==> config.mk <==
export PLATFORM = ihp-sg13g2
export DESIGN_NAME = cla_subtractor_pipe_flat
export DESIGN_NICKNAME = d
export VERILOG_FILES = /design/src/rtl/cla_subtractor_pipe_if.sv /design/src/rtl/cla_subtractor_pipe.sv /design/src/flat_wrapper.sv
export SDC_FILE = /design/constraint.sdc
export NUM_CORES = 1
export LEC_CHECK = 0
export BUFFER_PORTS_ARGS = -buffer_cell sg13g2_buf_2
export CAP_MARGIN = 30
export CELL_PAD_IN_SITES_DETAIL_PLACEMENT = 1
export CELL_PAD_IN_SITES_GLOBAL_PLACEMENT = 2
export CORE_MARGIN = 30
export CORE_UTILIZATION = 37
export CTS_CLUSTER_SIZE = 6
export DETAILED_ROUTE_END_ITERATION = 10
export GPL_TIMING_DRIVEN = 0
export HOLD_SLACK_MARGIN = 0.1
export PLACE_DENSITY = 0.85
export SKIP_CTS_REPAIR_TIMING = 1
export SYNTH_ARGS = -nofsm -noshare
export SYNTH_HDL_FRONTEND = slang
export SYNTH_SLANG_ARGS = --single-unit
==> constraint.sdc <==
create_clock -name clk -period 2.3 [get_ports clk]
set_clock_uncertainty 0.15 [all_clocks]
set_input_delay 0.46 -clock clk [delete_from_list [all_inputs] [get_ports clk]]
set_output_delay 0.46 -clock clk [all_outputs]
set_load 0.005 [all_outputs]
==> src/rtl/cla_subtractor_pipe_if.sv <==
// Operand/result handshake bundle for the pipelined CLA subtractor.
// master = producer/consumer side, slave = subtractor side.
interface cla_subtractor_pipe_if #(
    parameter int WIDTH = 32
);
    logic             in_valid;
    logic             in_ready;
    logic [WIDTH-1:0] a;
    logic [WIDTH-1:0] b;
    logic             bin;
    logic             out_valid;
    logic             out_ready;
    logic [WIDTH-1:0] diff;
    logic             bout;
    logic             ovf;

    modport master (
        output in_valid, a, b, bin, out_ready,
        input  in_ready, out_valid, diff, bout, ovf
    );

    modport slave (
        input  in_valid, a, b, bin, out_ready,
        output in_ready, out_valid, diff, bout, ovf
    );
endinterface

==> src/rtl/cla_subtractor_pipe.sv <==
// Two-stage pipelined carry-lookahead subtractor: diff = A - B - Bin.
// Optional saturation of diff on signed overflow via `define SATURATE_EN.
module cla_subtractor_pipe #(
    parameter int WIDTH = 32
) (
    input  logic                 clk,
    input  logic                 rst_n,
    cla_subtractor_pipe_if.slave io
);
    localparam int LO = WIDTH / 2;

    typedef struct packed {
        logic [LO-1:0] lo;
        logic          c;
        logic [LO-1:0] a_hi;
        logic [LO-1:0] nb_hi;
    } s1_t;

    typedef struct packed {
        logic [WIDTH-1:0] diff;
        logic             bout;
        logic             ovf;
    } s2_t;

    // Kogge-Stone prefix adder; returns {carry_out, sum}.
    function automatic logic [LO:0] cla(
        input logic [LO-1:0] x,
        input logic [LO-1:0] y,
        input logic          cin
    );
        logic [LO-1:0] g;
        logic [LO-1:0] p;
        logic [LO-1:0] gg;
        logic [LO-1:0] pp;
        logic [LO-1:0] c;
        g  = x & y;
        p  = x ^ y;
        gg = g;
        pp = p;
        // Descending i keeps gg/pp[i-d] at the previous level's value.
        for (int d = 1; d < LO; d = d * 2) begin
            for (int i = LO - 1; i >= d; i--) begin
                gg[i] = gg[i] | (pp[i] & gg[i-d]);
                pp[i] = pp[i] & pp[i-d];
            end
        end
        c[0] = cin;
        for (int i = 1; i < LO; i++) begin
            c[i] = gg[i-1] | (pp[i-1] & cin);
        end
        return {gg[LO-1] | (pp[LO-1] & cin), p ^ c};
    endfunction

    logic s1_valid_q;
    logic s1_valid_d;
    s1_t  s1_q;
    s1_t  s1_d;
    logic s2_valid_q;
    logic s2_valid_d;
    s2_t  s2_q;
    s2_t  s2_d;

    logic             s2_adv;
    logic             s1_adv;
    logic             in_fire;
    logic             s2_fire;
    logic [LO:0]      lo_sum;
    logic [LO:0]      hi_sum;
    logic [WIDTH-1:0] raw;
    logic [WIDTH-1:0] res;
    logic             a_msb;
    logic             b_msb;
    logic             ovf_raw;

    // Handshake: a stage may move when the one after it can take its beat.
    always_comb begin
        s2_adv  = !s2_valid_q || io.out_ready;
        s1_adv  = !s1_valid_q || s2_adv;
        in_fire = io.in_valid && s1_adv;
        s2_fire = s1_valid_q && s2_adv;
    end

    assign io.in_ready  = s1_adv;
    assign io.out_valid = s2_valid_q;
    assign io.diff      = s2_q.diff;
    assign io.bout      = s2_q.bout;
    assign io.ovf       = s2_q.ovf;

    // Stage 1: low half of A + ~B + ~Bin, carry the high operands forward.
    always_comb begin
        lo_sum     = cla(io.a[LO-1:0], ~io.b[LO-1:0], ~io.bin);
        s1_valid_d = s1_valid_q;
        s1_d       = s1_q;
        if (s1_adv) begin
            s1_valid_d = io.in_valid;
        end
        if (in_fire) begin
            s1_d.lo    = lo_sum[LO-1:0];
            s1_d.c     = lo_sum[LO];
            s1_d.a_hi  = io.a[WIDTH-1:LO];
            s1_d.nb_hi = ~io.b[WIDTH-1:LO];
        end
    end

    // Stage 2: high half from the stage-1 carry, then flags.
    always_comb begin
        hi_sum  = cla(s1_q.a_hi, s1_q.nb_hi, s1_q.c);
        raw     = {hi_sum[LO-1:0], s1_q.lo};
        a_msb   = s1_q.a_hi[LO-1];
        b_msb   = ~s1_q.nb_hi[LO-1];
        ovf_raw = (a_msb != b_msb) && (raw[WIDTH-1] != a_msb);
`ifdef SATURATE_EN
        if (ovf_raw) begin
            res = a_msb ? {1'b1, {(WIDTH-1){1'b0}}}
                        : {1'b0, {(WIDTH-1){1'b1}}};
        end else begin
            res = raw;
        end
`else
        res = raw;
`endif
        s2_valid_d = s2_valid_q;
        s2_d       = s2_q;
        if (s2_adv) begin
            s2_valid_d = s1_valid_q;
        end
        if (s2_fire) begin
            s2_d.diff = res;
            s2_d.bout = ~hi_sum[LO];
            s2_d.ovf  = ovf_raw;
        end
    end

    // Pipeline registers; reset drops any in-flight beats.
    always_ff @(posedge clk or negedge rst_n) begin
        if (!rst_n) begin
            s1_valid_q <= 1'b0;
            s1_q       <= '0;
            s2_valid_q <= 1'b0;
            s2_q       <= '0;
        end else begin
            s1_valid_q <= s1_valid_d;
            s1_q       <= s1_d;
            s2_valid_q <= s2_valid_d;
            s2_q       <= s2_d;
        end
    end
endmodule

==> src/flat_wrapper.sv <==
// flat-port wrapper written by rule: the top's interface ports become plain ports
module cla_subtractor_pipe_flat 
#(
    parameter int WIDTH = 32
)
  (clk, rst_n, io_in_valid, io_a, io_b, io_bin, io_out_ready, io_in_ready, io_out_valid, io_diff, io_bout, io_ovf);
  cla_subtractor_pipe_if #(.WIDTH(WIDTH)) io_i ();
  input  logic clk;
  input  logic rst_n;
  input wire logic [$bits(io_i.in_valid)-1:0] io_in_valid;
  input wire logic [$bits(io_i.a)-1:0] io_a;
  input wire logic [$bits(io_i.b)-1:0] io_b;
  input wire logic [$bits(io_i.bin)-1:0] io_bin;
  input wire logic [$bits(io_i.out_ready)-1:0] io_out_ready;
  output wire logic [$bits(io_i.in_ready)-1:0] io_in_ready;
  output wire logic [$bits(io_i.out_valid)-1:0] io_out_valid;
  output wire logic [$bits(io_i.diff)-1:0] io_diff;
  output wire logic [$bits(io_i.bout)-1:0] io_bout;
  output wire logic [$bits(io_i.ovf)-1:0] io_ovf;
  assign io_i.in_valid = io_in_valid;
  assign io_i.a = io_a;
  assign io_i.b = io_b;
  assign io_i.bin = io_bin;
  assign io_i.out_ready = io_out_ready;
  assign io_in_ready = io_i.in_ready;
  assign io_out_valid = io_i.out_valid;
  assign io_diff = io_i.diff;
  assign io_bout = io_i.bout;
  assign io_ovf = io_i.ovf;
  cla_subtractor_pipe #(.WIDTH(WIDTH)) u_core (.clk(clk), .rst_n(rst_n), .io(io_i));
endmodule
==> summary by stage, run 1 <==
Floorplanning
The core area is 23400 µm². The row count is 40. The die covers 46200 µm².

For this floorplan the total number of well-tap instances is 0. Once the floorplan was initialized, standard cells occupied 38.1% of the core. The horizontal extent of the die is 215 µm. The die boundary height is 215 µm. For this design the top-level I/O count stands at 105.

Cells and area
The finished layout cell area is 10800 µm². In the final layout, the share of cells above drive strength 1 is 20.2%. The multi-input combinational cells in the finished layout cover a total of 4190 µm².

The area growth from synthesis to layout is 21.6%. Measured on the finished design, the core utilization comes to 46.3%. The filler cells instantiated in the layout total 1611.

The final antenna diode count is 0. The register area is 4160 µm². The number of nets in the layout is 759.

Drt
The per-cell routed wire length is 29.1 µm. The first detailed-routing pass ran for 4 iterations. In the routed layout, each cell is associated on average with a via count of 5.95. For this block, the routed nets add up to 20400 µm of wire. After detailed routing, the number of remaining DRC violations is 0. The DRC violation total after the first TritonRoute iteration is 159.

In this run the remaining antenna-violating nets after routing total 0. The via total after detailed routing is 4161.

Global route
Summed over all layers, the global routing overflow is 0. The Metal3 usage is 9.67%. For this run, global-route usage on Metal2 was measured as 14.7%. The maximum number of pins on one net before global-route repair is 17. The global router's overall resource usage is 5.96%.

The via count of the first global-routing pass came to 4560. The first-pass GRT wire length is 31100 µm. For this run, global-route usage on Metal4 was measured as 0%. The initial antenna violation count is 0. In this run the most used layer during global routing was Metal2.

Synth
By instance count, the leading cell after synthesis is sg13g2_dfrbpq_1. Of the synthesized area, sequential elements account for 46.8%. Among all flip-flop cells after synthesis, the most frequent one is sg13g2_dfrbpq_1. The simple-gate share of the synthesized area is 17.7%. For this run, the number of Yosys warnings is 1. In the synthesized netlist, the cells that appear most often are 85 x sg13g2_dfrbpq_1, 76 x sg13g2_nand2_1, 73 x sg13g2_o21ai_1, 37 x sg13g2_mux2_1, 34 x sg13g2_xnor2_1.

The gate count of the mapped netlist is 543. The xor and xnor area share after synthesis is 8.81%. The net count after synthesis is 612.

The netlist area before placement is 8890 µm². After synthesis, the largest family of logic cells by area is simple AND/OR/NAND/NOR gates. The multiplexer share of the synthesized area is 7.55%.

The top-area cell type share of the netlist area is 46.8%. The largest total area in the synthesized netlist belongs to sg13g2_dfrbpq_1. The netlist uses 32 different library cells. The compound-cell area share of the yosys netlist is 13.1%. Ranked by total cell area, the synthesized netlist is headed by sg13g2_dfrbpq_1 47%, sg13g2_mux2_1 7.5%, sg13g2_o21ai_1 7.4%.

The synthesis-stage register bit count is 85. A synthesized cell averages 16.4 µm².

Critical path
The setup check on the worst reg-to-reg path leaves a slack of 0.49 ns. The signal arrival time at the worst endpoint is 1.86 ns. The largest driver fanout on the critical path is 5. The endpoint of the most critical register-to-register path is u_core.io.diff[31]$_DFFE_PN0P_. The type of the setup path with the least slack is primary input to flip-flop. Measured in cells, the most critical reg-to-reg path has a length of 10.

The element type at the critical path start is a primary input. The worst setup path is captured at a flip-flop. At the worst endpoint, the required time is 2.32 ns.

The startpoint of the worst register-to-register path is u_core.s1_q[0]$_DFFE_PN0P_.

Power
The overall power of the completed layout is 5.19 mW. The worst-case IR drop observed on VDD is 7.78 mV. In this run the static leakage power is 796 nW. The total power density per cell area is 480 nW/µm².

STA
In the finished design, the share of the clock period the worst path needs comes to 80.0%. The number of max-fanout violations in the final report was 1. The final period demand of the worst path is 1.84 ns. Setup violations remaining at the end of the flow were counted as 0.

Summed over all failing endpoints, the final setup total negative slack is 0 ns. Setup repair after global routing left no endpoint under its margin. The final hold violation count is 0. The transition time of the tightest slew-check pin is 0.296 ns. The worst pin sits at a relative slew slack of 88.2%.

Timing would allow up to 544 MHz. The final max-slew violation count is 0.

CTS
The TritonCTS clock tree is built. The H-tree generated during clock tree synthesis spans 4 levels. In this run, CTS created clock tree buffers numbering 17. The clock-pin slew on the worst setup and hold paths is 0.03 ns. The clock reaches the later pin of the worst-skew pair after 0.30 ns.

The tree is rooted in a sg13g2_buf_8. The tree built by TritonCTS fans out to 85 sinks. The maximum root-to-sink buffer count is 2.

Worst hold path
The worst min-delay path category is flip-flop to flip-flop. For hold timing, the worst endpoint is u_core.io.diff[23]$_DFFE_PN0P_. The cell count of the worst hold path is 2. The startpoint of the most critical hold path is u_core.io.diff[23]$_DFFE_PN0P_.

Placed design
The wire-length estimate of the detail-placed layout is 16700 µm. The placer congestion estimate is 0.533. The number of buffer cells added on primary ports is 101. The placed instances occupy a cell area of 10000 µm².

Status
The flow ran to the end, but the final reports show violations. The final reports fail on max-fanout violations.

Flow run
The number of max-capacitance violations reported is 0.
==> worst max-delay path, stage by stage <==
cell and delay, ns:
sg13g2_buf_2 0.08, sg13g2_or2_1 0.11, sg13g2_a221oi_1 0.18, sg13g2_or3_1 0.14, sg13g2_a22oi_1 0.07, sg13g2_buf_2 0.12, sg13g2_a221oi_1 0.27, sg13g2_nor2_1 0.13
sg13g2_o21ai_1 0.13, sg13g2_xnor2_1 0.12, sg13g2_o21ai_1 0.06
==> where the power goes <==
group | internal [mW] | switching, mW
clock network | 1.05 | 0.480
logic | 0.526 | 0.520
registers | 2.48 | 0.133
total | 4.06 | 1.13
==> metrics by stage <==
step	worst slack, ns	hold slack [ns]	cells
floorplan	0.462	0.112	543
detailed placement	0.127	0.126	671
CTS	0.441	0.134	699
global route	0.297	0.134	699
finish	0.461	0.131	699
global placement	0.174	0.121	644
==> cells by family after synthesis <==
logic type             after synthesis
AND/OR/NAND/NOR                    188
AO/OA/AOI/OAI                      118
flip-flops                          85
buffers and inverters               61
XOR/XNOR                            54
multiplexers                        37
==> cells in the final DEF (no fill, tap or decap), drive strengths merged <==
master / synthesis / final
a221oi: 10 / 10
nor3: 3 / 3
nand2b: 24 / 24
buf: 39 / 184
inv: 22 / 33
o21ai: 73 / 73
xnor2: 34 / 34
xor2: 20 / 20
nand4: 6 / 6
nand2: 79 / 79
and2: 6 / 6
dfrbpq: 85 / 85
or2: 7 / 7
mux2: 37 / 37
a22oi: 7 / 7
nor4: 2 / 2
nand3: 15 / 15
a21o: 5 / 5
nor2b: 10 / 10
a21oi: 23 / 23
nor2: 28 / 28
or3: 3 / 3
and3: 2 / 2
nand3b: 3 / 3
==> cell type report <==
cell class	count	area share, %
Clock inverter	11	0.554
Sequential cell	85	38.5
Inverter	22	1.11
Multi-Input combinational cell	397	38.8
Timing Repair Buffer	128	10.3
Clock buffer	17	6.93
Buffer	39	3.84
==> metal layers <==
layer | vias to the layer above | routed length, µm
Metal5 | - | 0
Metal4 | 0 | 107
Metal3 | 33 | 9140
Metal2 | 1925 | 11100
Metal1 | 2203 | -
==> state kept, by name, indices dropped and copies added, names as in the netlist <==
name                 cells
u_core.a_msb             1
u_core.io.bout           1
u_core.io.diff          32
u_core.io.out_valid      1
u_core.io.ovf            1
u_core.raw              16
u_core.s1_q             32
u_core.s1_valid_q        1
==> worst max path at each step <==
stage | endpoint | slack, ns | from
finish | u_core.raw[14]$_DFFE_PN0P_ | 0.46 | io_b[0]
global route | u_core.raw[14]$_DFFE_PN0P_ | 0.30 | io_b[0]
CTS | u_core.raw[14]$_DFFE_PN0P_ | 0.44 | io_b[0]
detailed placement | u_core.raw[14]$_DFFE_PN0P_ | 0.13 | io_b[0]
global placement | u_core.raw[14]$_DFFE_PN0P_ | 0.17 | io_b[0]
floorplan | u_core.raw[14]$_DFFE_PN0P_ | 0.46 | io_b[0]
Power figures use the tool's default switching activity.
==> inputs of run 2 (changes only) <==
==> constraint.sdc (replaced) <==
create_clock -name clk -period 1.9 [get_ports clk]
set_clock_uncertainty 0.15 [all_clocks]
set_input_delay 0.38 -clock clk [delete_from_list [all_inputs] [get_ports clk]]
set_output_delay 0.38 -clock clk [all_outputs]
set_load 0.005 [all_outputs]
==> run 2 against run 1 <==
  * The flow still finishes with violations (max-fanout violations)
  * Power increased by 22%
  * Die area unchanged
  * Wire length increased by 1.1%
  * Global-route usage unchanged
  * Hold slack got worse by 0.0039 ns
  * First-iteration DRC count increased by 3.1%
  * Via count increased by 1.4%
  * Largest cell class unchanged
==> summary by stage, run 2 (same netlist as run 1, synthesis figures left out) <==
Status
The flow ran to the end, but the final reports show violations. The checks that failed: max-fanout violations.

Drt
The pre-antenna-repair detailed-routing pass consisted of 4 iterations. The detailed router finished its first iteration with 164 violations. In the routed layout, each cell is associated on average with a via count of 5.86. The number of antenna-violating nets in the routed design is 0. Dividing the detail-routed wire length by the instance count gives 28.6 µm. The routed wire length is 20600 µm.

The final route contains 4219 vias. The detailed-route DRC error count is 0.

Power
Summing internal, switching and leakage power gives 6.31 mW. In this run the static leakage power is 780 nW. Across the VDD grid, the largest voltage drop is 9.40 mV.

The total power density per cell area is 568 nW/µm².

Cells and area
After the last flow step, the layout net total stands at 780. The non-filler instance count after layout is 720. Once layout is complete, the utilization of the core stands at 47.6%. In the layout the commonest cells are 106 x sg13g2_buf_2, 85 x sg13g2_dfrbpq_1, 76 x sg13g2_nand2_1, 73 x sg13g2_o21ai_1, 54 x sg13g2_buf_1. The share of post-route cells with drive strength above 1 is 19.7%. Leaving out fill and tap cells, the most frequent cell in the layout is sg13g2_buf_2. The final antenna diode count is 0. The area growth from synthesis to layout is 25.1%.

Global route
The remaining global-route overflow is 0. Entering global routing, the biggest net connects 17 pins. The via count of the first global-routing pass is 4560.

Global routing used 5.96% of the available tracks across all layers. The first-pass GRT wire length is 31100 µm. The initial antenna violation count is 0.

STA
The transition time of the tightest slew-check pin is 0.289 ns. Setup violations remaining at the end of the flow were counted as 0. The worst hold slack after final layout is 0.127 ns.

The maximum clock rate is 567 MHz. The normalized max-slew margin is 88.5%. The period utilization is 92.8%.

The number of max-fanout violations in the final report is 1. The worst-case setup margin in the final layout is 0.137 ns. The routed design could run at a clock period as short as 1.76 ns. The final hold violation count came to 0. The final max-slew violation count is 0.

Critical path
The type of the setup path with the least slack is flip-flop to flip-flop. The number of buffers and inverters on the critical path is 1. By instance count, the cell type seen most on the critical path is sg13g2_o21ai_1. The kind of end point of the critical path is a flip-flop. Grouping stages by cell kind, the critical path spends the most delay in simple AND/OR/NAND/NOR gates. The signal arrival time at the worst endpoint is 1.79 ns.

The largest single stage delay on the critical path is 0.22 ns. STA puts the critical path data required time at 1.92 ns. Traced cell by cell, the critical path runs through buf_8, a21oi_2, or3_1, o21ai_1, a22oi_1, o21ai_1, nand4_1, and3_2, mux2_1, nand2_1. The largest driver fanout on the critical path is 6.

The slowest library cell on the worst path is sg13g2_o21ai_1. The element type at the critical path start is a flip-flop.

Floorplanning
In this run the count of I/O pins placed on the die edge is 105. In this run the core area contains 40 standard-cell rows. Once the floorplan was initialized, standard cells occupied 38.1% of the core. For this floorplan the total number of well-tap instances is 0. The die is 215 µm wide.

The die boundary height is 215 µm. The die covers 46200 µm². The core area is 23400 µm².

CTS
For the worst-skew pair, the clock arrives at the later sink with an insertion delay of 0.30 ns. The clock-pin slew on the worst setup and hold paths is 0.03 ns. In this run the number of H-tree levels came out at 4. The clock net sink count is 85. The clock passes through at most 2 buffers. TritonCTS built the clock tree. The number of buffers created by CTS is 17. CTS placed an instance of sg13g2_buf_8 at the clock tree root.

Placed design
The detailed placer's ending HPWL is 16700 µm. During placement, the flow inserted port buffers numbering 101. The number of cells after detailed placement is 671. At the end of routability-driven placement, the weighted congestion stood at 0.533. The setup slack after placement is -0.193 ns.

Flow run
The number of max-capacitance violations reported is 0.

Worst hold path
The worst min-delay path category is primary input to flip-flop.
-- run 2: cell count changes in the layout (fill, tap and decap cells not counted), sizes merged --
| cell | previous run | this run |
|---|---|---|
| dlygate4sd3 | 0 | 17 |
| buf | 184 | 188 |
-- run 2: worst paths after layout --
path / start / to / slack [ns] / depth (start not counted)
min in group asynchronous: rst_n / u_core.s1_q[32]$_DFFE_PN0P_ / 0.45 / 3
setup / recovery: u_core.s1_q[0]$_DFFE_PN0P_ / u_core.io.diff[31]$_DFFE_PN0P_ / 0.14 / 10
hold / removal: io_a[19] / u_core.s1_q[19]$_DFFE_PN0P_ / 0.13 / 2
hold reg to reg: u_core.io.diff[23]$_DFFE_PN0P_ / u_core.io.diff[23]$_DFFE_PN0P_ / 0.13 / 2
max in group asynchronous: rst_n / u_core.raw[10]$_DFFE_PN0P_ / 0.59 / 5
setup reg to reg: u_core.s1_q[0]$_DFFE_PN0P_ / u_core.io.diff[31]$_DFFE_PN0P_ / 0.14 / 10
-- run 2: metrics by stage --
step                      TNS [ns]  instance area, µm²
after global routing       -0.0936               11100
final                            0               11100
after floorplan                  0                8890
after global placement      -0.368                9810
after detailed placement    -0.581               10000
after CTS                        0               10800
-- run 2: layout make-up --
class | instances | area [µm²]
Clock buffer | 17 | 749
Sequential cell | 85 | 4160
Clock inverter | 11 | 59.9
Buffer | 39 | 415
Timing Repair Buffer | 149 | 1420
Multi-Input combinational cell | 397 | 4190
Inverter | 22 | 120
Fill cell | 1599 | 12200
-- run 2: routing by layer --
metal / track usage (%) / vias up / wire length [µm]
Metal1: - / 2244 / -
Metal2: 14.7 / 1944 / 11300
Metal3: 9.67 / 31 / 9180
Metal4: 0 / 0 / 129
Metal5: 0 / - / 0
-- run 2: where the power goes --
part | internal [mW] | switching, mW | total (mW)
registers | 3.00 | 0.161 | 3.16
logic | 0.661 | 0.636 | 1.30
clock network | 1.28 | 0.579 | 1.86
total | 4.94 | 1.38 | 6.31
